===== src/rtl/instr_seq_pkg.sv =====
// Shared definitions for the instruction sequencer: widths, opcodes and FSM encoding.
package instr_seq_pkg;
  localparam int DATA_W     = 2;
  localparam int INSTR_W    = 4;
  localparam int PROG_DEPTH = 4;
  localparam int ADDR_W     = 2;

  localparam logic [1:0] OP_NOP  = 2'b00;
  localparam logic [1:0] OP_LDI  = 2'b01;
  localparam logic [1:0] OP_ADDI = 2'b10;
  localparam logic [1:0] OP_HALT = 2'b11;

  typedef enum logic [2:0] {
    ST_IDLE   = 3'd0,
    ST_FETCH  = 3'd1,
    ST_DECODE = 3'd2,
    ST_EXEC   = 3'd3,
    ST_HALTED = 3'd4
  } state_t;
endpackage


===== src/rtl/instr_sequencer_prog_mem.sv =====
// Program store: small register file, synchronous write, asynchronous read, cleared on reset.
module prog_mem
  import instr_seq_pkg::*;
#(
  parameter int DEPTH = PROG_DEPTH,
  parameter int W     = INSTR_W,
  parameter int AW    = ADDR_W
) (
  input  logic          clk,
  input  logic          rst_n,
  input  logic          we,
  input  logic [AW-1:0] waddr,
  input  logic [W-1:0]  wdata,
  input  logic [AW-1:0] raddr,
  output logic [W-1:0]  rdata
);
  logic [W-1:0] mem [DEPTH];

  always_ff @(posedge clk or negedge rst_n) begin
    if (!rst_n) begin
      for (int i = 0; i < DEPTH; i++) mem[i] <= '0;
    end else if (we) begin
      mem[waddr] <= wdata;
    end
  end

  assign rdata = mem[raddr];
endmodule


===== src/rtl/instr_sequencer.sv =====
// FETCH/DECODE/EXEC sequencer driving a small accumulator from the program store at address pc.
module instr_sequencer
  import instr_seq_pkg::*;
(
  input  logic              clk,
  input  logic              rst_n,
  input  logic [ADDR_W-1:0] pc,
  input  logic              run,
  input  logic              prog_we,
  input  logic [ADDR_W-1:0] prog_addr,
  input  logic [INSTR_W-1:0] prog_data,
  output logic [DATA_W-1:0] acc,
  output logic              carry,
  output logic              busy,
  output logic              halted,
  output logic              pc_advance
);
  // Handshake with the counter stage: pc_advance is a one-cycle request with no
  // back-pressure; the counter must step on the same edge that leaves EXEC so that
  // the following FETCH reads the new pc.
  state_t             state, next_state;
  logic [INSTR_W-1:0] ir;
  logic [INSTR_W-1:0] mem_rdata;
  logic [1:0]         op_q;
  logic [DATA_W-1:0]  imm_q;
  logic [DATA_W:0]    sum;
  logic               mem_we;

  // Program store may only change while no instruction is in flight.
  assign mem_we = prog_we && (state == ST_IDLE || state == ST_HALTED);

  prog_mem u_prog_mem (
    .clk   (clk),
    .rst_n (rst_n),
    .we    (mem_we),
    .waddr (prog_addr),
    .wdata (prog_data),
    .raddr (pc),
    .rdata (mem_rdata)
  );

  assign sum = {1'b0, acc} + {1'b0, imm_q};

  always_ff @(posedge clk or negedge rst_n) begin
    if (!rst_n) begin
      state <= ST_IDLE;
      ir    <= '0;
      op_q  <= OP_NOP;
      imm_q <= '0;
      acc   <= '0;
      carry <= 1'b0;
    end else begin
      state <= next_state;
      if (state == ST_FETCH) ir <= mem_rdata;
      if (state == ST_DECODE) begin
        op_q  <= ir[INSTR_W-1 -: 2];
        imm_q <= ir[DATA_W-1:0];
      end
      if (state == ST_EXEC) begin
        case (op_q)
          OP_LDI: begin
            acc   <= imm_q;
            carry <= 1'b0;
          end
          OP_ADDI: {carry, acc} <= sum;
          default: ;
        endcase
      end
    end
  end

  always_comb begin
    next_state = state;
    case (state)
      ST_IDLE:   if (run) next_state = ST_FETCH;
      ST_FETCH:  next_state = ST_DECODE;
      ST_DECODE: next_state = ST_EXEC;
      ST_EXEC: begin
        if (op_q == OP_HALT) next_state = ST_HALTED;
        else if (run)        next_state = ST_FETCH;
        else                 next_state = ST_IDLE;
      end
      ST_HALTED: if (!run) next_state = ST_IDLE;
      default:   next_state = ST_IDLE;
    endcase
  end

  assign busy       = (state == ST_FETCH) || (state == ST_DECODE) || (state == ST_EXEC);
  assign halted     = (state == ST_HALTED);
  assign pc_advance = (state == ST_EXEC) && (op_q != OP_HALT);
endmodule

===== config.mk =====
export PLATFORM = ihp-sg13g2
export DESIGN_NAME = instr_sequencer
export DESIGN_NICKNAME = d
export VERILOG_FILES = /design/src/rtl/instr_seq_pkg.sv /design/src/rtl/instr_sequencer_prog_mem.sv /design/src/rtl/instr_sequencer.sv
export SDC_FILE = /design/constraint.sdc
export NUM_CORES = 1
export LEC_CHECK = 0
export BUFFER_PORTS_ARGS = -buffer_cell sg13g2_buf_4
export CAP_MARGIN = 40
export CORE_MARGIN = 20
export CORE_UTILIZATION = 45
export DETAILED_ROUTE_END_ITERATION = 8
export PLACE_DENSITY = 0.77
export SLEW_MARGIN = 40
export SYNTH_ARGS = -nofsm -noshare
export SYNTH_HDL_FRONTEND = slang
export SYNTH_SLANG_ARGS = --single-unit

===== constraint.sdc =====
create_clock -name clk -period 1.25 [get_ports clk]
set_input_delay 0.1875 -clock clk [delete_from_list [all_inputs] [get_ports clk]]
set_output_delay 0.1875 -clock clk [all_outputs]
set_load 0.02 [all_outputs]

==> results.yml, run 1 <==
die:
  die_area_mm2: 0.0134
  initial_utilization_pct: 47.5
  floorplan.rows: 19
  num_tap_cells: 0
  die_h_um: 116
  ioPinCount: 18
  die_x_um: 116
  core_area_mm2: 0.00541
clock_network:
  cts_sinks: 30
  cts.path.max_buffers: 2
  ctsResizeCount: 0
  postCtsSetupBuffers: 0
  worstSkewPairLatency_ps: 220
  numCtsBuffers: 9
  tritoncts: "done"
  htreeDepth: 3
  post_cts_hold_buffer_count: 0
  clkTransAtPathRegs_ps: 40
  clk_root_buffer_cell: "buf_4"
synthesis:
  synthSimpleGateAreaFrac_pct: 13.1
  synth_area_leaders: "dfrbpq_1, mux2_1, mux4_1"
  yosys-mux-area-fraction_pct: 20.8
  ys_seq_area_share_pct: 57.2
  netlist_instances: 118
  ys_seq_elements: 30
  syn_area_mm2: 0.00257
  synth_comb_area_leader: "multiplexers"
  synth_xor_area_share_pct: 1.13
  ys_types: 24
  synth_area_leader_cell: "dfrbpq_1"
  synth_compound_area_share_pct: 5.01
  synth_ff_type: "dfrbpq_1"
  yosysWarnings: 1
  syn-num-nets: 130
  synth.top_cell.area_share_pct: 57.2
  syn_avg_cell_area_um2: 21.8
power:
  switching_share_pct: 22.9
  seqPwrFrac_pct: 61.7
  p_comb_share_pct: 24.1
  p_leak_uw: 0.172
  p_clk_share_pct: 14.2
  internal_power_uw: 2640
  power.density_mw_per_mm2: 1140
  ir_worst_vdd_mv: 5.98
  p_switching_uw: 786
route:
  drc: 0
  routedLengthmetal2_mm: 2.24
  antenna_left: 0
  wl_metal4_um: 51
  via_per_inst: 6.52
  wl_per_cell_um: 26.1
  first_pass_iters: 4
  vias: 997
  drt_wl_total_mm: 3.99
  wl_metal3_mm: 1.71
  drtIter0Drc: 55
critical_path:
  critPathKind: "reg -> out"
  arrival_ps: 870
  r2r_start: "state[1]"
  crit_path_start: "state[1]"
  path_max_fanout: 7
  setup.worst_path.start_class: "flip-flop"
  worst_ep_required_time_ps: 1060
  critPathCaptureType: "primary output"
  r2r_cells: 5
placement:
  post_dp_cell_area_mm2: 0.00285
  hpwl_mm: 3.10
  gp_congestion: 0.480
  place_inst: 140
  port_buffers: 17
worst_hold_path:
  hp-class: "in -> reg"
  worstHoldStart: "run"
  hold_depth: 3
timing:
  whs_ps: 133
  slew_viol_final: 0
  relSlewSlack_pct: 90.5
  max_freq_ghz: 0.942
  finalCritPeriodShare_pct: 84.9
  finalHoldViolCount: 0
  clock_skew_ps: 4.21
  worst_slew_pin_slew_ps: 239
  period_minus_slack_ps: 1060
  fin_setup_tns_ps: 0
  rsz0062_at_grt: "no"
  setup_viol: 0
  drv_fanout: 0
job:
  maxCapViolCount: 0
cells_and_area:
  synthToLayoutAreaGrowth_pct: 17.0
  stdcell_count: 153
  final_core_util_pct: 55.5
  layout.cells.most_common_list: "dfrbpq_1, buf_4, mux2_1"
  mostFrequentLayoutCell: "dfrbpq_1"
  antenna_cells: 0
  layout.nets: 165
  drive_above_1_share_pct: 19.0
  fin_area_mm2: 0.00301
global_routing:
  grt_pass1_vias: 1018
  antenna_found_initial: 0
  grt_pass1_wl_mm: 6.43
  grt_max_degree: 9
  grtUsageTotal_pct: 4.49
  grt.overflow.total: 0
outcome:
  outcome: "completed"
-- cell families after synthesis --
| kind of cell | after synthesis |
|---|---|
| simple gates | 35 |
| compound gates | 14 |
| buf+inv | 12 |
| mux | 25 |
| xor+xnor | 2 |
| flops | 30 |
-- final timing paths --
kind | endpoint | slack [ps]
worst max register to register | acc[0] | 190
worst max-delay path | pc_advance | 190
min in group asynchronous | ir[1] | 170
max in group asynchronous | u_prog_mem.mem[15] | 800
worst min-delay path | state[2] | 130
worst min register to register | imm_q[0] | 290
-- power by group through the flow --
stage | Clock [uW] | Combinational (uW) | Sequential (uW)
6_report | 487 | 828 | 2120
5_1_grt | 540 | 909 | 2150
4_1_cts | 498 | 825 | 2120
3_5_place_dp | 0 | 820 | 2130
3_3_place_gp | 0 | 792 | 2110
2_1_floorplan | 0 | 590 | 2080
-- per-layer routing --
| layer | global-route usage, % | part of all wire, % |
|---|---|---|
| Metal3 | 6.54 | 43 |
| Metal5 | 0 | 0 |
| Metal2 | 12.1 | 56 |
| Metal4 | 0 | 1.3 |
-- Yosys cell counts (2+ instances only) --
library cell	number
a21oi_1	6
and2_1	2
buf_1	2
dfrbpq_1	30
inv_1	9
mux2_1	21
mux4_1	4
nand2_1	8
nand4_1	3
nor2_1	6
nor3_2	2
nor4_1	5
o21ai_1	7
or2_1	2
xnor2_1	2
-- cell type report --
cell class | instances | area [um^2]
clock buffers | 9 | 131
clock inverters | 2 | 10.9
fillers | 275 | 2410
inverters | 9 | 49.0
multi-input cells | 76 | 1030
flip-flops and latches | 30 | 1470
repair buffers | 27 | 319
-- registers in the layout, summed over array words and instances, names as in the netlist --
signal and flops:
ir 4, u_prog_mem.mem 16, state 3, acc 2
carry 1, op_q 2, imm_q 2
-- critical path, cell delays in order (launching register included) --
cell	delay (ps)
dfrbpq_1	260
nand3b_1	170
nor2b_1	100
buf_4	120
-- stage by stage --
step	setup WS, ps	total power (uW)
finish	189	3430
global placement	256	2900
CTS	53.9	3440
global route	115	3600
floorplan	384	2670
detailed placement	197	2950
Power figures use the tool's default switching activity.
==> run 2, diff against run 1 <==
==> constraint.sdc (replaced) <==
create_clock -name clk -period 1 [get_ports clk]
set_input_delay 0.15 -clock clk [delete_from_list [all_inputs] [get_ports clk]]
set_output_delay 0.15 -clock clk [all_outputs]
set_load 0.02 [all_outputs]
==> run 2 against run 1 <==
Compared with the run above:
- count of clock-buffer cells in the layout did not move
- flip-flop and latch count did not move
- combinational power rose by 45%
- sequential power is 25% higher
==> results.yml, run 2 (synthesized netlist as in run 1, its figures left out) <==
timing:
  drv_fanout: 0
  period_minus_slack_ps: 939
  fin_setup_tns_ps: 0
  worst_slew_pin_slew_ps: 243
  slew_viol_final: 0
  rsz0062_at_grt: "yes"
  setup_viol: 0
  finalCritPeriodShare_pct: 93.9
  relSlewSlack_pct: 90.3
  max_freq_ghz: 1.06
  finalHoldViolCount: 0
  whs_ps: 108
  clock_skew_ps: 2.87
cells_and_area:
  reg_top3: "u_prog_mem.mem (16), ir (4), state (3)"
  drive_above_1_share_pct: 23.9
  antenna_cells: 0
  top_register: "u_prog_mem.mem"
  layout.cells.most_common_list: "dfrbpq_1, buf_4, mux2_1"
  synthToLayoutAreaGrowth_pct: 20.5
  layout.nets: 171
  largest_reg_flops: 16
  mostFrequentLayoutCell: "dfrbpq_1"
critical_path:
  path_max_fanout: 4
  critPathCaptureType: "primary output"
  critPathKind: "reg -> out"
  rrSetupSlack_ps: 70
  slowest_delay_ps: 200
  path_delay_family: "flip-flops"
  worst_ep_required_time_ps: 850
  arrival_ps: 790
  slowest_stage: "dfrbpq_2"
  path_buf_inv: 2
  setup.worst_path.start_class: "flip-flop"
  path_cells: "nand3b_1 -> buf_2 -> nor2b_2 -> buf_8"
route:
  first_pass_iters: 4
  wl_metal4_um: 159
  drt_wl_total_mm: 4.28
  vias: 1033
  via_per_inst: 6.50
  drc: 0
  wl_per_cell_um: 26.9
  drtIter0Drc: 71
  antenna_left: 0
  routedLengthmetal2_mm: 2.45
  wl_metal3_mm: 1.67
die:
  die_h_um: 116
  core_area_mm2: 0.00541
  die_area_mm2: 0.0134
  num_tap_cells: 0
  die_x_um: 116
  floorplan.rows: 19
  initial_utilization_pct: 47.5
  ioPinCount: 18
worst_hold_path:
  hp-class: "in -> reg"
global_routing:
  grt_max_degree: 9
  grt.overflow.total: 0
  antenna_found_initial: 0
  grt_pass1_vias: 1057
  grtUsageTotal_pct: 4.69
  grt_pass1_wl_mm: 6.78
clock_network:
  htreeDepth: 3
  cts_sinks: 30
  cts.path.max_buffers: 2
  worstSkewPairLatency_ps: 220
  clkTransAtPathRegs_ps: 40
  clk_root_buffer_cell: "buf_4"
  numCtsBuffers: 9
  tritoncts: "done"
power:
  p_leak_uw: 0.164
  design_power_total_uw: 4450
  power.density_mw_per_mm2: 1440
  ir_worst_vdd_mv: 6.16
job:
  maxCapViolCount: 0
outcome:
  outcome: "completed"
placement:
  port_buffers: 17
  gp_congestion: 0.479
  hpwl_mm: 3.24
run 2: changes by cell type in the layout (fill, tap and decap cells not counted):
cell      delta
nand2_1      -2
buf_8        +2
nor2b_2      +1
dfrbpq_2     +4
nand2_2      +2
buf_1        +4
buf_4        -1
nor2b_1      -1
dfrbpq_1     -4
buf_2        +1
run 2: path summary, 6_finish.rpt:
check | cells past startpoint | to | from
worst max-delay path | 4 | pc_advance | state[1]
worst min-delay path | 3 | state[2] | run
worst max register to register | 4 | u_prog_mem.mem[14] | state[1]
worst min register to register | 2 | imm_q[1] | ir[1]
max in group asynchronous | 2 | u_prog_mem.mem[12] | rst_n
min in group asynchronous | 1 | u_prog_mem.mem[6] | rst_n
run 2: tightest hold or removal path: cells and delay by family:
kind	cells	cell delay, ps
simple gates	1	30
compound gates	1	40
buf+inv	1	60
run 2: cell type report:
type                       instances  area [um^2]
clock buffer                       9          131
timing repair buffer              33          390
sequential                        30         1480
clock inverter                     2         10.9
fill                             286         2320
inverter                           9         49.0
multi-input combinational         76         1040
run 2: through the flow:
step	instance area, um^2	setup WS (ps)	utilization [%]	instances
2_1_floorplan	2570	134	-	118
3_3_place_gp	2860	98.4	52.9	141
3_5_place_dp	2860	39.0	52.9	141
4_1_cts	3060	19.5	56.5	158
5_1_grt	3100	-12.4	57.2	159
6_report	3100	60.6	57.2	159
run 2: per-layer routing:
layer   GRT usage, %  share of wire [%]
Metal5             0                  0
Metal4         0.176                3.7
Metal2          12.8                 57
Metal3          6.61                 39
run 2: what timing repair did:
item | in CTS | in global routing
pin swaps | 1 | 4
hold buffers | 0 | 0
endpoints found under the setup margin | 1 | 4
setup buffers | 6 | 2
gates resized for setup | 4 | 6
run 2: report_power, final:
group | internal, uW | total (uW) | switching, uW
sequential | 2390 | 2640 | 256
combinational | 688 | 1200 | 508
clock | 334 | 612 | 277
==> run 3, diff against run 2 <==
==> constraint.sdc (replaced) <==
create_clock -name clk -period 1.1 [get_ports clk]
set_input_delay 0.165 -clock clk [delete_from_list [all_inputs] [get_ports clk]]
set_output_delay 0.165 -clock clk [all_outputs]
set_load 0.02 [all_outputs]
==> run 3 against run 2 <==
Compared with the run above:
- first-iteration DRC count is 59% lower
- critical path type unchanged
- worst setup slack better by 61 ps
- cell area is 2.8% lower
==> results.yml, run 3 (synthesized netlist as in run 1, its figures left out) <==
outcome:
  outcome: "completed"
clock_network:
  numCtsBuffers: 9
  clk_root_buffer_cell: "buf_4"
  htreeDepth: 3
  clkTransAtPathRegs_ps: 40
  worstSkewPairLatency_ps: 210
  tritoncts: "done"
  cts.path.max_buffers: 2
  cts_sinks: 30
global_routing:
  grt.overflow.total: 0
  grt_max_degree: 9
  grt_pass1_vias: 1043
  antenna_found_initial: 0
  grt_pass1_wl_mm: 6.84
  grtUsageTotal_pct: 4.71
die:
  ioPinCount: 18
  floorplan.rows: 19
  die_x_um: 116
  num_tap_cells: 0
  die_area_mm2: 0.0134
  initial_utilization_pct: 47.5
  die_h_um: 116
  core_area_mm2: 0.00541
cells_and_area:
  stdcell_count: 152
  layout.nets: 164
  reg_top3: "u_prog_mem.mem (16), ir (4), state (3)"
  fill_cells: 292
  largest_reg_flops: 16
  antenna_cells: 0
  synthToLayoutAreaGrowth_pct: 17.1
  mostFrequentLayoutCell: "dfrbpq_1"
  layout.cells.most_common_list: "dfrbpq_1, buf_4, mux2_1"
  top_register: "u_prog_mem.mem"
  drive_above_1_share_pct: 21.7
power:
  power.density_mw_per_mm2: 1300
  ir_worst_vdd_mv: 8.63
  p_leak_uw: 0.169
timing:
  worst_slew_pin_slew_ps: 229
  drv_fanout: 0
  finalCritPeriodShare_pct: 88.9
  clock_skew_ps: 2.32
  whs_ps: 119
  fin_setup_tns_ps: 0
  setup_viol: 0
  slew_viol_final: 0
  period_minus_slack_ps: 978
  finalHoldViolCount: 0
  max_freq_ghz: 1.02
  relSlewSlack_pct: 90.9
  rsz0062_at_grt: "no"
critical_path:
  path_cells: "nand3b_1 -> buf_1 -> nor2b_1 -> buf_4"
  path_buf_inv: 2
  slowest_delay_ps: 230
  path_max_fanout: 5
  path_delay_family: "flip-flops"
  critPathKind: "reg -> out"
  arrival_ps: 810
  critPathCaptureType: "primary output"
  setup.worst_path.start_class: "flip-flop"
  worst_ep_required_time_ps: 940
  slowest_stage: "dfrbpq_2"
worst_hold_path:
  hp-class: "in -> reg"
placement:
  gp_congestion: 0.478
  hpwl_mm: 3.25
  place_inst: 141
  port_buffers: 17
route:
  drtIter0Drc: 29
  drt_wl_total_mm: 4.13
  first_pass_iters: 4
  via_per_inst: 6.39
  vias: 972
  wl_per_cell_um: 27.1
  drc: 0
  antenna_left: 0
job:
  maxCapViolCount: 0
## run 3: final timing paths
| path | slack, ps | from | endpoint | cells past startpoint |
|---|---|---|---|---|
| worst max-delay path | 120 | state[0] | pc_advance | 4 |
| worst min-delay path | 120 | run | state[2] | 3 |
| worst max register to register | 140 | state[0] | u_prog_mem.mem[14] | 4 |
| worst min register to register | 290 | ir[1] | imm_q[1] | 2 |
| max in group asynchronous | 660 | rst_n | acc[0] | 2 |
| min in group asynchronous | 150 | rst_n | u_prog_mem.mem[6] | 1 |
## run 3: final cells by class
cell class / instances / area (um^2) / area share, %
clock buffers: 9 / 131 / 4.34
clock inverters: 2 / 10.9 / 0.362
inverters: 9 / 49.0 / 1.63
multi-input cells: 76 / 1030 / 34.3
flip-flops and latches: 30 / 1480 / 49.0
repair buffers: 26 / 312 / 10.4
## run 3: repair_timing
action | CTS | global route
hold buffers | 0 | 0
setup endpoints to repair | 0 | 1
setup buffers | 0 | 0
gates resized for setup | 0 | 4
## run 3: power by group
group | switching, uW | total [uW] | internal [uW]
Sequential | 252 | 2420 | 2170
Combinational | 402 | 941 | 538
Clock | 247 | 550 | 304
Total | 901 | 3910 | 3010
## run 3: worst register-to-register path, delay by kind of cell (launching register included)
kind          cells  stage delay (ps)
mux               1              210
simple gates      3              420
flops             1              220
## run 3: per-layer routing
layer	global-route usage [%]	share of wire (%)	wire length, um
Metal4	0	3.0	122
Metal5	0	0	0
Metal2	12.8	58	2380
Metal3	6.82	39	1620
## run 3: stage by stage
stage          util, %  cell area [um^2]  total power (uW)  setup WS [ps]
2_1_floorplan        -              2570              3030            234
3_3_place_gp      52.8              2860              3300            153
3_5_place_dp      52.8              2860              3370            115
4_1_cts           55.4              3000              3930           61.0
5_1_grt           55.6              3010              4130           25.2
6_report          55.6              3010              3910            122
